### config.mk
export PLATFORM = asap7
export DESIGN_NAME = corr_path_scheduler_flat
export DESIGN_NICKNAME = d
export VERILOG_FILES = /design/src/rtl/corr_path_scheduler_if.sv /design/src/rtl/corr_path_scheduler.sv /design/src/flat_wrapper.sv
export SDC_FILE = /design/constraint.sdc
export NUM_CORES = 1
export LEC_CHECK = 0
export BUFFER_PORTS_ARGS = -buffer_cell BUFx2_ASAP7_75t_R
export CORE_UTILIZATION = 60
export CORNER = WC
export DETAILED_ROUTE_END_ITERATION = 8
export PLACE_DENSITY = 0.92
export REMOVE_ABC_BUFFERS = 1
export SYNTH_ARGS = -nofsm -noshare
export SYNTH_HDL_FRONTEND = slang
export SYNTH_SLANG_ARGS = --single-unit
export TNS_END_PERCENT = 20
### constraint.sdc
# times in ps, capacitances in fF
create_clock -name clk -period 1650 [get_ports clk]
set_input_delay 82.5 -clock clk [delete_from_list [all_inputs] [get_ports clk]]
set_output_delay 82.5 -clock clk [all_outputs]
set_load 2 [all_outputs]
### src/rtl/corr_path_scheduler_if.sv
// Stream bundle between the scheduler and its environment: Gaussian pairs in, tagged W results out.
interface corr_path_scheduler_if #(
  parameter int unsigned CNT_W = 16
);
  logic             g_valid;
  logic             g_ready;
  logic [22:0]      g1;
  logic [22:0]      g2;
  logic             w_valid;
  logic             w_ready;
  logic [31:0]      w1;
  logic [31:0]      w2;
  logic [CNT_W-1:0] w_step;
  logic [CNT_W-1:0] w_path;
  logic             w_last;

  // Environment side: supplies Gaussian pairs, consumes results.
  modport master (
    output g_valid, g1, g2, w_ready,
    input  g_ready, w_valid, w1, w2, w_step, w_path, w_last
  );

  // Scheduler side.
  modport slave (
    input  g_valid, g1, g2, w_ready,
    output g_ready, w_valid, w1, w2, w_step, w_path, w_last
  );
endinterface

### src/rtl/corr_path_scheduler.sv
// Sequences the Correlator for Heston Monte Carlo runs: flush, metered issue with
// step/path tags, and a credit-protected output FIFO so results are never dropped.
module corr_path_scheduler #(
  parameter int unsigned CORR_LAT   = 3,
  parameter int unsigned FIFO_DEPTH = 8,
  parameter int unsigned RST_CYC    = 3,
  parameter int unsigned CNT_W      = 16
) (
  input  logic             clk,
  input  logic             rst,
  input  logic             start,
  input  logic [CNT_W-1:0] num_steps,
  input  logic [CNT_W-1:0] num_paths,
  input  logic [31:0]      cfg_rho,
  input  logic [31:0]      cfg_sqrt,
  output logic             busy,
  output logic             done,
  output logic             corr_rst,
  output logic [22:0]      corr_g1,
  output logic [22:0]      corr_g2,
  output logic [31:0]      corr_rho,
  output logic [31:0]      corr_sqrt,
  input  logic [31:0]      corr_w1,
  input  logic [31:0]      corr_w2,
  corr_path_scheduler_if.slave s
);

  localparam int unsigned PW  = (FIFO_DEPTH > 1) ? $clog2(FIFO_DEPTH) : 1;
  localparam int unsigned CW  = $clog2(FIFO_DEPTH + CORR_LAT + 2) + 1;
  localparam int unsigned FCW = (RST_CYC > 1) ? $clog2(RST_CYC) : 1;
  // Stage 0 rides alongside corr_g1/g2; the next CORR_LAT stages track the Correlator pipeline.
  localparam int unsigned NT  = CORR_LAT + 1;

  typedef enum logic [1:0] {ST_IDLE, ST_FLUSH, ST_RUN, ST_DRAIN} state_t;

  typedef struct packed {
    logic             v;
    logic             last;
    logic [CNT_W-1:0] step;
    logic [CNT_W-1:0] path;
  } tag_t;

  typedef struct packed {
    logic [31:0]      w1;
    logic [31:0]      w2;
    logic [CNT_W-1:0] step;
    logic [CNT_W-1:0] path;
    logic             last;
  } entry_t;

  state_t           state_q, state_d;
  logic [CNT_W-1:0] steps_q, steps_d, paths_q, paths_d;
  logic [CNT_W-1:0] step_q, step_d, path_q, path_d;
  logic [31:0]      rho_lat_q, rho_lat_d, sqrt_lat_q, sqrt_lat_d;
  logic [31:0]      corr_rho_q, corr_rho_d, corr_sqrt_q, corr_sqrt_d;
  logic [22:0]      corr_g1_q, corr_g1_d, corr_g2_q, corr_g2_d;
  logic [FCW-1:0]   flush_q, flush_d;
  logic             busy_q, busy_d, done_q, done_d, corr_rst_q, corr_rst_d;
  tag_t             tag_q [NT];
  tag_t             tag_d [NT];
  entry_t           mem_q [FIFO_DEPTH];
  logic [PW-1:0]    wr_ptr_q, wr_ptr_d, rd_ptr_q, rd_ptr_d;
  logic [CW-1:0]    count_q, count_d;

  logic [CW-1:0]    inflight;
  logic [CW-1:0]    occ_after_pop;
  logic             g_ready_c, hs, pop, push, last_idx, drained;
  entry_t           head;

  function automatic logic [PW-1:0] ptr_inc(input logic [PW-1:0] p);
    return (p == PW'(FIFO_DEPTH - 1)) ? '0 : p + PW'(1);
  endfunction

  // Credit accounting: valid tags in flight plus FIFO occupancy after any pop this cycle.
  always_comb begin
    inflight = '0;
    for (int unsigned i = 0; i < NT; i++) begin
      inflight = inflight + CW'(tag_q[i].v);
    end
    pop           = (count_q != '0) && s.w_ready;
    push          = tag_q[NT-1].v;
    occ_after_pop = inflight + count_q - CW'(pop);
    g_ready_c     = (state_q == ST_RUN) && (occ_after_pop < CW'(FIFO_DEPTH));
    hs            = s.g_valid && g_ready_c;
    last_idx      = (step_q == steps_q - CNT_W'(1)) && (path_q == paths_q - CNT_W'(1));
    drained       = (inflight == '0) &&
                    ((count_q == '0) || ((count_q == CW'(1)) && pop));
  end

  // Next-state, counters, tag pipe and FIFO pointers.
  always_comb begin
    state_d     = state_q;
    steps_d     = steps_q;
    paths_d     = paths_q;
    step_d      = step_q;
    path_d      = path_q;
    rho_lat_d   = rho_lat_q;
    sqrt_lat_d  = sqrt_lat_q;
    corr_rho_d  = rho_lat_q;
    corr_sqrt_d = sqrt_lat_q;
    corr_g1_d   = corr_g1_q;
    corr_g2_d   = corr_g2_q;
    flush_d     = flush_q;
    done_d      = 1'b0;
    tag_d[0]    = '0;
    for (int unsigned i = 1; i < NT; i++) begin
      tag_d[i] = tag_q[i-1];
    end

    case (state_q)
      ST_IDLE: begin
        if (start) begin
          steps_d    = num_steps;
          paths_d    = num_paths;
          rho_lat_d  = cfg_rho;
          sqrt_lat_d = cfg_sqrt;
          if ((num_steps == '0) || (num_paths == '0)) begin
            done_d = 1'b1;
          end else begin
            state_d = ST_FLUSH;
            flush_d = '0;
            step_d  = '0;
            path_d  = '0;
          end
        end
      end
      ST_FLUSH: begin
        if (flush_q == FCW'(RST_CYC - 1)) begin
          state_d = ST_RUN;
        end else begin
          flush_d = flush_q + FCW'(1);
        end
      end
      ST_RUN: begin
        if (hs) begin
          corr_g1_d = s.g1;
          corr_g2_d = s.g2;
          tag_d[0]  = '{v: 1'b1, last: last_idx, step: step_q, path: path_q};
          if (last_idx) begin
            step_d  = '0;
            path_d  = '0;
            state_d = ST_DRAIN;
          end else if (step_q == steps_q - CNT_W'(1)) begin
            step_d = '0;
            path_d = path_q + CNT_W'(1);
          end else begin
            step_d = step_q + CNT_W'(1);
          end
        end
      end
      ST_DRAIN: begin
        if (drained) begin
          state_d = ST_IDLE;
          done_d  = 1'b1;
        end
      end
      default: state_d = ST_IDLE;
    endcase

    busy_d     = (state_d != ST_IDLE);
    corr_rst_d = (state_d == ST_FLUSH);
    wr_ptr_d   = push ? ptr_inc(wr_ptr_q) : wr_ptr_q;
    rd_ptr_d   = pop  ? ptr_inc(rd_ptr_q) : rd_ptr_q;
    count_d    = count_q + CW'(push) - CW'(pop);
  end

  // State and control registers; reset aborts any run silently.
  always_ff @(posedge clk) begin
    if (rst) begin
      state_q     <= ST_IDLE;
      steps_q     <= '0;
      paths_q     <= '0;
      step_q      <= '0;
      path_q      <= '0;
      rho_lat_q   <= '0;
      sqrt_lat_q  <= '0;
      corr_rho_q  <= '0;
      corr_sqrt_q <= '0;
      corr_g1_q   <= '0;
      corr_g2_q   <= '0;
      flush_q     <= '0;
      busy_q      <= 1'b0;
      done_q      <= 1'b0;
      corr_rst_q  <= 1'b1;
      wr_ptr_q    <= '0;
      rd_ptr_q    <= '0;
      count_q     <= '0;
      for (int unsigned i = 0; i < NT; i++) begin
        tag_q[i] <= '0;
      end
    end else begin
      state_q     <= state_d;
      steps_q     <= steps_d;
      paths_q     <= paths_d;
      step_q      <= step_d;
      path_q      <= path_d;
      rho_lat_q   <= rho_lat_d;
      sqrt_lat_q  <= sqrt_lat_d;
      corr_rho_q  <= corr_rho_d;
      corr_sqrt_q <= corr_sqrt_d;
      corr_g1_q   <= corr_g1_d;
      corr_g2_q   <= corr_g2_d;
      flush_q     <= flush_d;
      busy_q      <= busy_d;
      done_q      <= done_d;
      corr_rst_q  <= corr_rst_d;
      wr_ptr_q    <= wr_ptr_d;
      rd_ptr_q    <= rd_ptr_d;
      count_q     <= count_d;
      for (int unsigned i = 0; i < NT; i++) begin
        tag_q[i] <= tag_d[i];
      end
    end
  end

  // FIFO storage: Correlator output joined with its tag as the tag leaves the pipe.
  always_ff @(posedge clk) begin
    if (push) begin
      mem_q[wr_ptr_q] <= '{w1: corr_w1, w2: corr_w2, step: tag_q[NT-1].step,
                           path: tag_q[NT-1].path, last: tag_q[NT-1].last};
    end
  end

  assign head      = mem_q[rd_ptr_q];
  assign s.g_ready = g_ready_c;
  assign s.w_valid = (count_q != '0);
  assign s.w1      = head.w1;
  assign s.w2      = head.w2;
  assign s.w_step  = head.step;
  assign s.w_path  = head.path;
  assign s.w_last  = head.last;

  assign busy      = busy_q;
  assign done      = done_q;
  assign corr_rst  = corr_rst_q;
  assign corr_g1   = corr_g1_q;
  assign corr_g2   = corr_g2_q;
  assign corr_rho  = corr_rho_q;
  assign corr_sqrt = corr_sqrt_q;

endmodule
### src/flat_wrapper.sv
// flat-port wrapper written by rule: the top's interface ports become plain ports
module corr_path_scheduler_flat 
#(
  parameter int unsigned CORR_LAT   = 3,
  parameter int unsigned FIFO_DEPTH = 8,
  parameter int unsigned RST_CYC    = 3,
  parameter int unsigned CNT_W      = 16
)
  (clk, rst, start, num_steps, num_paths, cfg_rho, cfg_sqrt, busy, done, corr_rst, corr_g1, corr_g2, corr_rho, corr_sqrt, corr_w1, corr_w2, s_g_valid, s_g1, s_g2, s_w_ready, s_g_ready, s_w_valid, s_w1, s_w2, s_w_step, s_w_path, s_w_last);
  corr_path_scheduler_if #(.CNT_W(CNT_W)) s_i ();
  input  logic clk;
  input  logic rst;
  input  logic start;
  input  logic [CNT_W-1:0] num_steps;
  input  logic [CNT_W-1:0] num_paths;
  input  logic [31:0] cfg_rho;
  input  logic [31:0] cfg_sqrt;
  output logic busy;
  output logic done;
  output logic corr_rst;
  output logic [22:0] corr_g1;
  output logic [22:0] corr_g2;
  output logic [31:0] corr_rho;
  output logic [31:0] corr_sqrt;
  input  logic [31:0] corr_w1;
  input  logic [31:0] corr_w2;
  input wire logic [$bits(s_i.g_valid)-1:0] s_g_valid;
  input wire logic [$bits(s_i.g1)-1:0] s_g1;
  input wire logic [$bits(s_i.g2)-1:0] s_g2;
  input wire logic [$bits(s_i.w_ready)-1:0] s_w_ready;
  output wire logic [$bits(s_i.g_ready)-1:0] s_g_ready;
  output wire logic [$bits(s_i.w_valid)-1:0] s_w_valid;
  output wire logic [$bits(s_i.w1)-1:0] s_w1;
  output wire logic [$bits(s_i.w2)-1:0] s_w2;
  output wire logic [$bits(s_i.w_step)-1:0] s_w_step;
  output wire logic [$bits(s_i.w_path)-1:0] s_w_path;
  output wire logic [$bits(s_i.w_last)-1:0] s_w_last;
  assign s_i.g_valid = s_g_valid;
  assign s_i.g1 = s_g1;
  assign s_i.g2 = s_g2;
  assign s_i.w_ready = s_w_ready;
  assign s_g_ready = s_i.g_ready;
  assign s_w_valid = s_i.w_valid;
  assign s_w1 = s_i.w1;
  assign s_w2 = s_i.w2;
  assign s_w_step = s_i.w_step;
  assign s_w_path = s_i.w_path;
  assign s_w_last = s_i.w_last;
  corr_path_scheduler #(.CORR_LAT(CORR_LAT), .FIFO_DEPTH(FIFO_DEPTH), .RST_CYC(RST_CYC), .CNT_W(CNT_W)) u_core (.clk(clk), .rst(rst), .start(start), .num_steps(num_steps), .num_paths(num_paths), .cfg_rho(cfg_rho), .cfg_sqrt(cfg_sqrt), .busy(busy), .done(done), .corr_rst(corr_rst), .corr_g1(corr_g1), .corr_g2(corr_g2), .corr_rho(corr_rho), .corr_sqrt(corr_sqrt), .corr_w1(corr_w1), .corr_w2(corr_w2), .s(s_i));
endmodule
==> results of run 1 <==
cell type report:
| cell class | instances | share of cell area |
|---|---|---|
| Timing Repair Buffer | 958 | 0.0884 |
| Clock inverter | 20 | 0.00485 |
| Inverter | 518 | 0.0282 |
| Clock buffer | 92 | 0.0289 |
| Tap cell | 326 | 0.0117 |
| Multi-Input combinational cell | 3494 | 0.416 |
| Sequential cell | 1171 | 0.422 |
cell usage after synthesis:
library cell  instances
NAND3x1               2
XOR2x2               27
OA22x2                1
OR4x1                25
AOI21x1             203
AOI211x1              5
AND5x1               11
OAI21x1              42
AO32x1                1
AO221x1               3
AND2x2              346
INVx1               518
OA21x2              184
NOR2x1              527
BUFx2               602
AND3x1              216
AO211x2               1
OR3x1               118
OR5x1                 3
OA211x2             444
DFFHQNx1           1171
NOR3x1                8
AND4x1               20
BUFx6f                4
FAx1                  3
AO31x2                1
BUFx3                 4
AND2x4                2
XNOR2x2              36
NAND2x1             522
XNOR2x1               2
AOI22x1               1
AO22x1                2
AND4x2                1
OR2x2                50
AO21x1              687
routing by layer:
| metal | wire length, um | share of wire | track usage |
|---|---|---|---|
| M4 | 2510 | 0.15 | 0.0401 |
| M5 | 447 | 0.027 | 0.0257 |
| M2 | 5440 | 0.33 | 0.322 |
| M7 | 13 | 0.00078 | 0.000914 |
| M3 | 8270 | 0.50 | 0.291 |
| M6 | 2 | 0.00012 | 0 |
stage by stage:
stage,setup TNS [ps],setup WS (ps)
6_report,0,428
5_1_grt,0,385
4_1_cts,0,424
3_5_place_dp,0,434
3_3_place_gp,0,454
2_1_floorplan,-287916,-2952
cells by family after synthesis:
group | Yosys count
AND/OR/NAND/NOR | 1851
AO/OA/AOI/OAI | 1575
flip-flops | 1171
buffers and inverters | 1128
XOR/XNOR | 65
adder cells (fa/ha/maj) | 3
worst max-delay path by stage:
stage | from | to | slack, ps | cells after the start
floorplan | flop | s_w1[0] | -2952 | 4
CTS | u_core.tag_q[3][33]$_SDFF_PP0_ | u_core.step_q[15]$_SDFFE_PP0P_ | 424 | 18
global route | u_core.tag_q[3][33]$_SDFF_PP0_ | u_core.step_q[15]$_SDFFE_PP0P_ | 385 | 18
global placement | u_core.tag_q[3][33]$_SDFF_PP0_ | u_core.step_q[15]$_SDFFE_PP0P_ | 454 | 18
finish | u_core.tag_q[3][33]$_SDFF_PP0_ | u_core.step_q[15]$_SDFFE_PP0P_ | 428 | 18
detailed placement | u_core.tag_q[3][33]$_SDFF_PP0_ | u_core.step_q[15]$_SDFFE_PP0P_ | 434 | 18
power groups by stage:
stage / combinational, mW / clock [mW] / sequential (mW)
after CTS: 0.369 / 0.471 / 0.714
after detailed placement: 0.352 / 0 / 0.736
final: 0.372 / 0.474 / 0.714
after global placement: 0.348 / 0 / 0.736
after global routing: 0.387 / 0.492 / 0.714
after floorplan: 0.413 / 0 / 0.767
registers in the layout, indices dropped and copies added, names as in the netlist, 2 cells and up, named ones only:
name	cells
u_core.flush_q	2
u_core.path_q	16
u_core.rd_ptr_q	3
u_core.paths_q	16
u_core.tag_q	136
u_core.count_q	5
u_core.corr_sqrt_d	32
u_core.corr_sqrt	32
u_core.steps_q	16
u_core.corr_rho	32
u_core.state_q	2
u_core.step_q	16
u_core.corr_rho_d	32
u_core.mem_q	776
u_core.corr_g1	23
u_core.corr_g2	23
u_core.wr_ptr_q	3
worst max-delay path, cell delays in order, from the launching register on:
cell and delay, ps:
DFFHQNx1 151, FAx1 152, INVx1 31, OR4x1 82, INVx1 30, AOI211x1 22
AO21x1 40, OA21x2 41, FAx1 38, XNOR2x2 63, XNOR2x2 47, NAND3x1 18
BUFx6f 63, AO211x2 64, OR4x1 99, OR4x1 86, OR4x1 72, XOR2x2 56
AND2x4 26
what timing repair did:
action | in CTS | in global routing
endpoints found under the setup margin | 0 | 0
hold buffers | 475 | 2
endpoints found under the hold margin | 682 | 3
==> flow_results.org, run 1 <==
** Status
- The flow ran to the end, and the final reports show no timing, DRC or antenna violations.

** Cells and area
- Non-filler cells in the finished layout :: 6579
- Area growth syn-to-layout :: 8.56%
- Most common cell after layout, fill and taps aside :: DFFHQNx1
- Share of the core filled with cells in the final layout :: 0.655
- Final design instance area without fill :: 809 um^2
- In the final layout, the multi-input gates occupy 337 um^2.
- In the final layout, flip-flops and latches occupy 342 um^2.
- Fraction of layout instances using a drive strength above 1 :: 0.347
- Most frequent cells in the layout :: 1167 x DFFHQNx1, 919 x BUFx2, 687 x AO21x1
- Post-layout net count :: 6417
- Fillers :: 5044
- 0 antenna diodes ended up in the layout.

** Power
- Cell-internal power :: 1.12 mW
- Across the VDD grid, the largest voltage drop is 1.18 mV.
- Combinational cell fraction of total power :: 0.239
- Clock share of power :: 0.304
- Pwr/cell area :: 1930 nW/um^2
- For this design the total switching power over the nets is 0.429 mW.
- Part of the power in registers :: 0.458
- Summed over all cells, the static leakage comes to 10700 nW.
- Net switching share of the total power :: 0.275
- Total power draw :: 1.56 mW

** Timing
- Rel. slew slack :: 0.0855
- Final hold violations :: 0
- For the finished layout, the period the worst path requires is 1222 ps.
- The final count of pins violating max slew is 0.
- On the final layout, the worst hold slack is 10.5 ps.
- Tightest Pin Transition :: 293 ps
- Dividing the final minimum period by the clock period gives 0.741.
- Setup repair after global routing missed its margin :: false
- The clock arrives with 21.1 ps of skew.
- Setup violations remaining at the end of the flow were counted as 0.
- Highest achievable clock rate :: 818 MHz

** Critical path
- At the worst endpoint, the arrival time is 1356 ps.
- The worst register-to-register path begins at u_core.tag_q[3][33]$_SDFF_PP0_.
- The worst register-to-register path has a setup slack of 428 ps.
- Endpoint kind of the worst setup timing path :: flop
- Worst setup path class :: flop to flop
- Startpoint Class :: flop
- Of all nets on the critical path, the largest fanout is 97.
- Count of cells along the worst register-to-register path :: 18
- The endpoint identified for the worst register-to-register timing path is u_core.step_q[15]$_SDFFE_PP0P_.
- Data on the critical path is required at its endpoint by 1784 ps.

** Hold path
- The worst hold path begins at corr_w1[29].
- In this run the worst hold path is classified as input port to flop.
- Endpoint, Worst Hold :: u_core.mem_q[3][94]$_DFFE_PP_
- The worst hold path passes through 4 cells.

** Global routing
- Via count of the first global-routing pass :: 47.7k
- Maximum number of pins on one net before global-route repair :: 102
- Total track usage :: 0.140
- Global routing finished with a remaining overflow of 0.
- The first global-routing pass estimated 25400 um of wire.

** Logic synthesis
- The netlist uses 36 different library cells.
- Top cell type's share of synthesized area :: 0.458
- Area share of fa/ha/maj cells after synthesis :: 0.000821
- Post-synthesis register bit count :: 1171
- Each instance of the synthesized netlist takes up on average 0.129 um^2.
- Of the total synthesized cell area, the portion taken by AND, OR, NAND and NOR gates is 0.220.
- Register area share after synthesis :: 0.458
- Netlist area before placement :: 746 um^2
- Of the total synthesized cell area, the portion taken by XOR and XNOR cells is 0.0140.
- Count of yosys warnings during synthesis :: 1
- Post-synthesis instance total :: 5793
- Fraction of the mapped netlist area in compound gates :: 0.217
- Cell types occupying the most area after synthesis :: DFFHQNx1 46%, AO21x1 8.1%, OA211x2 6.9%, NOR2x1 6.2%, NAND2x1 6.1%
- Combinational family with the most area after synthesis :: simple AND/OR/NAND/NOR gates
- DFFHQNx1 takes more of the synthesized area than any other cell.

** Floorplanning
- The total area inside the core boundary comes to 1240 um^2.
- Number of top-level pins :: 423
- Chip height :: 37.3 um
- In this run the core area contains 130 standard-cell rows.
- Die outline area :: 1390 um^2
- Die X-Extent :: 37.3 um
- For this configuration, the core starts out at a cell density of 0.603.

** CTS
- Gates resized during post-CTS repair numbered 0.
- Clock-pin slew was measured on the worst setup and hold paths at 26 ps.
- Clock latency of the later-clocked register in the worst-skew pair :: 165 ps
- CTS tree :: built
- In this run the deepest clock path goes through 3 buffers.
- Clock tree synthesis found a total of 1171 sinks.
- Post-CTS timing repair inserted 0 buffers for setup.
- Clock root buffer :: BUFx8
- The H-tree generated during clock tree synthesis spans 2 levels.
- In this run, CTS created clock tree buffers numbering 60.

** Routing
- The routed layout has 52.4k vias.
- Dividing the detail-routed via count by the number of cells gives 7.96.
- The first detailed-routing pass ran for 4 iterations.
- For this block, the initial DRC count from the detailed router was 1408.
- The count of nets left with antenna violations once routing finished came out at 0.
- Remaining DRCs :: 0
- Wire length per cell after detailed routing :: 2.53 um
- The routed design has 16700 um of wire.

** Flow run
- Max-cap violations in this run came to 0.

** Placement
- IO buf count :: 422
- Placed Cells incl. Taps :: 5990
- Placed inst area :: 747 um^2
- HPWL after DPL :: 9120 um
- Global placer's final weighted congestion :: 0.600
(Power assumes the default switching activity.)
==> run 2, diff against run 1 <==
--- a/config.mk
+++ b/config.mk
@@ -6,10 +6,10 @@
 export NUM_CORES = 1
 export LEC_CHECK = 0
 export BUFFER_PORTS_ARGS = -buffer_cell BUFx2_ASAP7_75t_R
-export CORE_UTILIZATION = 60
+export CORE_UTILIZATION = 55
 export CORNER = WC
 export DETAILED_ROUTE_END_ITERATION = 8
-export PLACE_DENSITY = 0.92
+export PLACE_DENSITY = 0.9
 export REMOVE_ABC_BUFFERS = 1
 export SYNTH_ARGS = -nofsm -noshare
 export SYNTH_HDL_FRONTEND = slang
==> constraint.sdc (replaced) <==
# times in ps, capacitances in fF
create_clock -name clk -period 1080 [get_ports clk]
set_input_delay 54 -clock clk [delete_from_list [all_inputs] [get_ports clk]]
set_output_delay 54 -clock clk [all_outputs]
set_load 2 [all_outputs]
==> run 2 against run 1 <==
Net effect: combinational power rose by 55%; flip-flop and latch count did not move; clock power is 57% higher; maximum frequency rose by 24%; critical endpoint unchanged; sequential power is 53% higher; global-route usage fell by 0.89 points; clock-buffer cell count is the same; die area rose by 8.6%; critical path depth shrank 1; non-clock buffer count is 223 higher; sequential share of layout area shrank 0.92 points; largest power group unchanged.
==> flow_results.org, run 2 (synthesis results as in run 1) <==
** Routing
- Wire length per cell after detailed routing :: 2.50 um (was 2.53 um)
- The number of vias per cell after detailed routing came to 7.80 (was 7.96).
- Via count of the routed design :: 53.2k (was 52.4k)
- The count of unresolved DRC violations after routing is 0 (unchanged).
- The count of TritonRoute iterations in the first routing pass was 4 (unchanged).
- The violation count after the first detailed-routing iteration is 1414 (was 1408).
- The total length of routed wires was 17000 um (was 16700 um).
- Remaining antenna violation count after routing :: 0 (unchanged)

** Floorplanning
- Number of top-level pins :: 423 (unchanged)
- The initial core utilization came to 0.552 (was 0.603).
- The core region area is 1350 um^2 (was 1240 um^2).
- Die outline area :: 1510 um^2 (was 1390 um^2)
- Die X-Extent :: 38.8 um (was 37.3 um)
- The overall die height came to 38.8 um (was 37.3 um).
- The number of rows created at floorplan is 136 (was 130).

** Power
- The cell area power density is 2910 nW/um^2 (was 1930 nW/um^2).
- Clock share of power :: 0.309 (was 0.304)
- The proportion of total power due to net switching was 0.274 (was 0.275).
- The largest voltage drop on the vdd net is 1.51 mV (was 1.18 mV).
- Leakage power :: 11200 nW (was 10700 nW)
- The fraction of power consumed by sequential logic came to 0.451 (was 0.458).
- Total power draw :: 2.41 mW (was 1.56 mW)
- The design internal power came to 1.74 mW (was 1.12 mW).
- Combinational cell fraction of total power :: 0.240 (was 0.239)
- The net load switching power is 0.660 mW (was 0.429 mW).

** Cells and area
- Area growth syn-to-layout :: 11.0% (was 8.56%)
- Fraction of layout instances using a drive strength above 1 :: 0.370 (was 0.347)
- The final layout net count came to 6639 (was 6417).
- The end-of-flow core utilization was 0.613 (was 0.655).
- Largest register by flop count :: u_core.mem_q (unchanged)
- The final design area excluding fillers is 827 um^2 (was 809 um^2).
- The antenna cell count was 0 (unchanged).
- Largest registers :: u_core.mem_q x776, u_core.tag_q x136 (unchanged)
- The number of non-filler instances in the completed layout is 6816 (was 6579).
- Max reg flops :: 776 (unchanged)
- Most common cell after layout, fill and taps aside :: DFFHQNx1 (unchanged)
- Most frequent cells in the layout: 1167 x DFFHQNx1, 1138 x BUFx2, 687 x AO21x1 (was 1167 x DFFHQNx1, 919 x BUFx2, 687 x AO21x1).

** CTS
- The clock-pin slew reported for the worst setup and hold paths after clock tree synthesis is 31 ps (was 26 ps).
- Number of H-tree branching levels :: 2 (unchanged)
- CTS tree :: built (unchanged)
- The total CTS buffers came to 59 (was 60).
- The maximum clock insertion buffer count came to 3 (unchanged).
- The post-CTS setup buffer count came to 0 (unchanged).
- The clock root buffer is BUFx8 (unchanged).
- The count of clock tree sinks is 1171 (unchanged).
- Clock latency of the later-clocked register in the worst-skew pair :: 165 ps (about the same)

** Global routing
- The total global-route track usage is 0.131 (was 0.140).
- Maximum number of pins on one net before global-route repair :: 102 (unchanged)
- The overflow left after global routing came to 0 (unchanged).
- The number of global-route vias before repair came to 48.8k (was 47.7k).
- The first-pass GRT wire length was 26000 um (was 25400 um).

** Critical path
- The required time of the critical path is 1221 ps (was 1784 ps).
- The data arrival time at the worst-slack endpoint came to 1127 ps (was 1356 ps).
- The worst stage delay on the critical path was 104 ps (was 152 ps).
- Crit path max fanout :: 6 (was 97)
- Internal reg-to-reg setup slack :: 95 ps (was 428 ps)
- Startpoint Class :: flop (unchanged)
- Count of cells along the worst register-to-register path :: 17 (was 18)
- Critical path's slowest cell :: DFFHQNx1 (was FAx1)
- Cell-by-cell trace of the critical path: FAx1, INVx1, OR4x1, INVx1, AOI211x1, AO21x1, OA21x2, FAx1, XNOR2x2, XNOR2x2, NAND3x1, AO211x2, OR4x1, OR4x1, OR4x1, XOR2x2, AND2x4 (was FAx1, INVx1, OR4x1, INVx1, AOI211x1, AO21x1, OA21x2, FAx1, XNOR2x2, XNOR2x2, NAND3x1, BUFx6f, AO211x2, OR4x1, OR4x1, OR4x1, XOR2x2, AND2x4).
- Cell type with the highest occurrence count on the critical path :: OR4x1 (unchanged)
- The kind of critical path is flop to flop (unchanged).
- Endpoint kind of the worst setup timing path :: flop (unchanged)

** Timing
- Final period util :: 0.912 (was 0.741)
- Crit path time final :: 985 ps (was 1222 ps)
- Highest achievable clock rate :: 1010 MHz (was 818 MHz)
- Setup repair after global routing missed its margin :: false (unchanged)
- Final-report max-slew violation count :: 0 (unchanged)
- The slew at the pin with the worst max-slew slack came to 307 ps (was 293 ps).
- Final hold violations :: 0 (unchanged)
- Post-route clock skew :: 21.5 ps (was 21.1 ps)
- The number of failing setup endpoints in the final timing report came to 0 (unchanged).
- The least setup slack across all paths after layout is 94.8 ps (was 428 ps).
- Rel. slew slack :: 0.0407 (was 0.0855)

** Placement
- Placed inst area :: 749 um^2 (was 747 um^2)
- The worst slack at placement is 102 ps (was 434 ps).
- Global placer's final weighted congestion :: 0.589 (was 0.600)
- Placed Cells incl. Taps :: 6013 (was 5990)
- HPWL after DPL :: 9200 um (was 9120 um)
- IO buf count :: 422 (unchanged)

** Flow run
- Max capacitance violation total :: 0 (unchanged)

** Status
- Outcome :: completed (unchanged)

** Hold path
- The worst hold path stage count was 5 (was 4).
- The classification of the worst-slack hold path is input port to flop (unchanged).
run 2: cell type report:
type | count | area [um^2]
clock buffers | 92 | 24.6
fillers | 5548 | 523
repair buffers | 1181 | 88.2
flip-flops and latches | 1171 | 342
inverters | 518 | 22.9
multi-input cells | 3494 | 337
clock inverters | 19 | 3.56
well taps | 341 | 9.94
run 2: final timing paths:
kind,startpoint,to
setup / recovery,u_core.tag_q[1][33]$_SDFF_PP0_,u_core.step_q[15]$_SDFFE_PP0P_
hold / removal,s_g1[14],u_core.corr_g1[14]$_SDFFE_PP0P_
setup reg to reg,u_core.tag_q[1][33]$_SDFF_PP0_,u_core.step_q[15]$_SDFFE_PP0P_
hold reg to reg,u_core.tag_q[2][2]$_SDFF_PP0_,u_core.tag_q[3][2]$_SDFF_PP0_
run 2: critical path, delay by kind of cell (launching register included):
kind                       cells  cell delay, ps
and+or+nand+nor                6             358
buffers and inverters          2              54
DFF                            1             104
xor gates and xnor gates       3             167
adders and majority gates      2             124
AOI/OAI and AO/OA              4             151
run 2: metal layers:
metal	GRT usage	up-vias	routed length, um
M1	-	20100	-
M2	0.293	28400	5540
M3	0.276	4289	8480
M4	0.0390	437	2470
M5	0.0277	6	525
M6	0	0	2
M7	0	-	0
run 2: what timing repair did:
| item | in CTS | in global routing |
|---|---|---|
| hold endpoints to repair | 684 | 0 |
| gates resized for setup | 0 | 0 |
| hold buffers | 692 | 0 |
run 2: power by group through the flow:
stage,sequential (mW),combinational [mW],clock [mW]
finish,1.09,0.578,0.745
global route,1.09,0.602,0.772
CTS,1.09,0.571,0.741
detailed placement,1.12,0.536,0
global placement,1.12,0.532,0
floorplan,1.16,0.583,0
run 2: per-stage QoR:
step / hold WS [ps] / TNS, ps
after global routing: 3.62 / 0
after CTS: 3.10 / 0
after detailed placement: 72.1 / 0
final: 15.9 / 0
after global placement: 71.7 / 0
after floorplan: 46.8 / -599295
==> run 3, diff against run 2 <==
--- a/config.mk
+++ b/config.mk
@@ -5,11 +5,13 @@
 export SDC_FILE = /design/constraint.sdc
 export NUM_CORES = 1
 export LEC_CHECK = 0
+export ABC_AREA = 1
 export BUFFER_PORTS_ARGS = -buffer_cell BUFx2_ASAP7_75t_R
-export CORE_UTILIZATION = 55
+export CORE_UTILIZATION = 43
 export CORNER = WC
+export CTS_CLUSTER_DIAMETER = 10
 export DETAILED_ROUTE_END_ITERATION = 8
-export PLACE_DENSITY = 0.9
+export PLACE_DENSITY = 0.76
 export REMOVE_ABC_BUFFERS = 1
 export SYNTH_ARGS = -nofsm -noshare
 export SYNTH_HDL_FRONTEND = slang
==> run 3 against run 2 <==
Net effect: die area rose by 23%; worst hold slack got worse by 4.3 ps; clock-buffer cell count rose by 5; combinational power fell by 11%; clock power rose by 8.1%; via count fell by 7.0%; synthesized area fell by 3.1%; total power fell by 1.1%.
==> flow_results.org, run 3 <==
** Cells and area
- Share of the core filled with cells in the final layout :: 0.490 (was 0.613)
- The growth of design area from synthesis to finish came to 13.1% (was 11.0%).
- The multi-input gate area in the final layout was 335 um^2 (was 337 um^2).
- Most frequent cells in the layout :: 1641 x AO21x1, 1168 x DFFHQNx1, 1075 x NOR2x1 (was 1167 x DFFHQNx1, 1138 x BUFx2, 687 x AO21x1)
- The total of fill cells in the finished design is 7375 (was 5548).
- Largest register by flop count :: u_core.mem_q (unchanged)
- Most common cell after layout, fill and taps aside :: AO21x1 (was DFFHQNx1)
- Largest registers :: u_core.mem_q x776, u_core.tag_q x136 (unchanged)
- The fraction of layout cells with a size suffix above 1 is 0.272 (was 0.370).
- The antenna cell count is 0 (unchanged).
- The final layout net count was 6522 (was 6639).
- The sequential cell area came to 342 um^2 (about the same).
- The flip-flop count of the largest register, all copies and words added was 776 (unchanged).
- The final design area excluding fillers is 817 um^2 (was 827 um^2).

** Logic synthesis
- Area share of fa/ha/maj cells after synthesis :: 0.000847 (was 0.000821)
- Post-synthesis register bit count :: 1171 (unchanged)
- Post-Synthesis Mean Instance Area :: 0.130 um^2 (was 0.129 um^2)
- The area fraction of the dominant cell type after synthesis came to 0.472 (was 0.458).
- Most used standard cell by instance count after synthesis :: AO21x1 (was DFFHQNx1)
- The cell area after synthesis was 723 um^2 (was 746 um^2).
- The fraction of synthesis flops using an asynchronous set or reset pin is 0 (unchanged).
- Simple logic cell fraction of the synthesized area :: 0.193 (was 0.220)
- The proportion of synthesized chip area in sequential cells is 0.472 (was 0.458).
- The gate count after technology mapping came to 5580 (was 5793).
- The most area-hungry cell type in the Yosys netlist is DFFHQNx1 (unchanged).
- Commonest cells post-synth :: 1641 x AO21x1, 1171 x DFFHQNx1, 1075 x NOR2x1, 437 x BUFx2, 323 x INVx1 (was 1171 x DFFHQNx1, 687 x AO21x1, 602 x BUFx2, 527 x NOR2x1, 522 x NAND2x1)
- Most used DFF post-synth :: DFFHQNx1 (unchanged)
- Netlist cell types :: 33 (was 36)
- Parity-gate share of the synthesized area counting xor and xnor cells :: 0.00734 (was 0.0140)
- Cell types occupying the most area after synthesis :: DFFHQNx1 47%, AO21x1 20%, NOR2x1 13%, BUFx2 4.4%, OA21x2 2.9% (was DFFHQNx1 46%, AO21x1 8.1%, OA211x2 6.9%, NOR2x1 6.2%, NAND2x1 6.1%)
- The dominant combinational cell family by area after synthesis is compound AO/OA/AOI/OAI gates (was simple AND/OR/NAND/NOR gates).
- The share of the synthesized area in compound gates (AO/OA/AOI/OAI) was 0.261 (was 0.217).
- Count of yosys warnings during synthesis :: 1 (unchanged)

** Placement
- The half-perimeter wire length after detailed placement is 8960 um (was 9200 um).
- IO buf count :: 422 (unchanged)
- Global placer's final weighted congestion :: 0.589 (about the same)
- The cell area after placement is 739 um^2 (was 749 um^2).

** Power
- The cell area power density was 2920 nW/um^2 (was 2910 nW/um^2).
- The largest voltage drop on the vdd net was 1.52 mV (was 1.51 mV).
- Leakage power :: 10700 nW (was 11200 nW)

** Routing
- Routed length on M2 :: 5870 um (was 5540 um)
- Remaining DRCs :: 0 (unchanged)
- Wire length per cell after detailed routing :: 2.29 um (was 2.50 um)
- The routed length on M4 was 1930 um (was 2470 um).
- The M3 layer wire length in the routed design is 7300 um (was 8480 um).
- The total number of vias is 49.5k (was 53.2k).
- The total length of routed wires came to 15400 um (was 17000 um).
- Number of optimization iterations in the first detailed-route pass :: 6 (was 4)
- The violation count after the first detailed-routing iteration came to 1207 (was 1414).
- The count of antenna-violating nets left after detailed routing is 0 (unchanged).
- The number of vias per cell after detailed routing came to 7.34 (was 7.80).

** Critical path
- Arrival time of the worst setup path :: 1132 ps (was 1127 ps)
- Data required time at the worst endpoint :: 1224 ps (was 1221 ps)
- Endpoint kind of the worst setup timing path :: flop (unchanged)
- The kind of critical path is flop to flop (unchanged).
- Startpoint Class :: flop (unchanged)
- The top fanout value on the critical path is 15 (was 6).

** Hold path
- Hold WC Path Type :: input port to flop (unchanged)

** Global routing
- The first-pass GRT wire length is 23800 um (was 26000 um).
- Total track usage :: 0.0973 (was 0.131)
- Maximum number of pins on one net before global-route repair :: 94 (was 102)
- Total global routing overflow :: 0 (unchanged)
- The number of global-route vias before repair is 45.4k (was 48.8k).

** CTS
- Clock root buffer :: BUFx8 (unchanged)
- The total CTS buffers was 70 (was 59).
- The count of clock tree sinks came to 1171 (unchanged).
- Number of H-tree branching levels :: 3 (was 2)
- The CTS tree was built (unchanged).
- Max Buffers Root-to-Sink :: 3 (unchanged)
- The clock-pin slew reported for the worst setup and hold paths after clock tree synthesis came to 23 ps (was 31 ps).
- The source-to-sink clock delay at the later pin of the worst-skew pair was 155 ps (was 165 ps).

** Floorplanning
- The number of rows created at floorplan came to 151 (was 136).
- The die boundary width came to 43.0 um (was 38.8 um).
- The core region area was 1670 um^2 (was 1350 um^2).
- Effective utilization at floorplan :: 0.433 (was 0.552)
- Number of top-level pins :: 423 (unchanged)
- The area of the die was 1850 um^2 (was 1510 um^2).
- The overall die height is 43.0 um (was 38.8 um).

** Timing
- Accumulated negative setup slack :: 0 ps (unchanged)
- Endpoints failing setup :: 0 (unchanged)
- Post-route clock skew :: 16.7 ps (was 21.5 ps)
- The time the worst path needs with I/O delays and setup was 988 ps (was 985 ps).
- The final-report hold violation count was 0 (unchanged).
- Worst Hold Slack :: 11.6 ps (was 15.9 ps)
- Setup repair after global routing missed its margin: false (unchanged).
- The fraction of the cycle the final worst path needs is 0.914 (was 0.912).
- The maximum clock frequency is 1010 MHz (about the same).
- Rel. slew slack :: 0.0966 (was 0.0407)
- Final-report max-slew violation count :: 0 (unchanged)
- The slew at the pin with the worst max-slew slack is 289 ps (was 307 ps).

** Flow run
- Max capacitance violation total :: 0 (unchanged)

** Status
- Outcome :: completed (unchanged)
-- run 3: cell types whose count changed in the layout (fill, tap and decap cells not counted), moves of 30 or more --
cell,delta
AND2x2,-127
AND3x1,-159
AO21x1,+954
AOI21x1,-170
BUFx2,-82
INVx1,-195
NAND2x1,-389
NOR2x1,+548
OA211x2,-411
OAI21x1,+89
OR2x2,-47
OR3x1,-109
XNOR2x2,-30
-- run 3: logic make-up (layout without fill, tap and decap cells) --
logic type      after synthesis  in the layout
xor+xnor                     33             33
simple gates               1555           1555
fa+ha+maj                     3              3
flops                      1171           1171
compound gates             2051           2051
buf+inv                     767           1549
-- run 3: worst max-delay path, cell delays in order (launching register included) --
cell and delay, ps:
DFFHQNx1 102, FAx1 78, INVx1 32, NOR2x1 25, INVx1 20, OR3x1 54, XOR2x2 56, AO32x1 37
OA21x2 38, FAx1 31, XOR2x2 57, AND3x1 43, AND2x2 48, AOI21x1 42, AOI21x1 100, NOR2x1 116
OA211x2 96
-- run 3: worst paths after layout --
path / to / from / slack, ps / cells after the start
hold reg to reg: u_core.tag_q[3][31]$_SDFF_PP0_ / u_core.tag_q[2][31]$_SDFF_PP0_ / 59 / 1
hold / removal: u_core.corr_rho[12]$_SDFF_PP0_ / rst / 12 / 4
setup / recovery: u_core.step_q[5]$_SDFFE_PP0P_ / u_core.tag_q[1][33]$_SDFF_PP0_ / 92 / 16
setup reg to reg: u_core.step_q[5]$_SDFFE_PP0P_ / u_core.tag_q[1][33]$_SDFF_PP0_ / 92 / 16
-- run 3: layer usage --
layer / vias to the layer above / global-route usage / part of all wire
M7: - / 0 / 0
M6: 0 / 0 / 0.000065
M5: 6 / 0.0136 / 0.020
M4: 274 / 0.0324 / 0.13
M3: 2999 / 0.196 / 0.47
M2: 26500 / 0.233 / 0.38
M1: 19700 / - / -
-- run 3: timing repair --
action / 4_1_cts / 5_1_grt
setup buffers: 0 / 0
endpoints found under the setup margin: 0 / 0
endpoints found under the hold margin: 693 / 5
hold buffers: 605 / 5
-- run 3: through the flow --
stage                     power (mW)  instances  worst slack (ps)
after floorplan                 1.58       5139             -2875
after global placement          1.58       6002               111
after detailed placement        1.59       6002               105
after CTS                       2.39       6733              96.4
after global routing            2.45       6740              55.3
final                           2.38       6740              92.4
-- run 3: area by class of cell --
| type | instances | share of cell area |
|---|---|---|
| repair buffers | 1097 | 0.101 |
| clock inverters | 29 | 0.00797 |
| inverters | 326 | 0.0177 |
| flip-flops and latches | 1171 | 0.418 |
| clock buffers | 97 | 0.0322 |
| well taps | 378 | 0.0135 |
| multi-input cells | 3642 | 0.410 |
-- run 3: where the power goes --
part / switching (mW) / total (mW) / internal (mW)
clock: 0.382 / 0.805 / 0.422
combinational: 0.249 / 0.513 / 0.258
sequential: 0.0220 / 1.07 / 1.04
total: 0.652 / 2.38 / 1.72
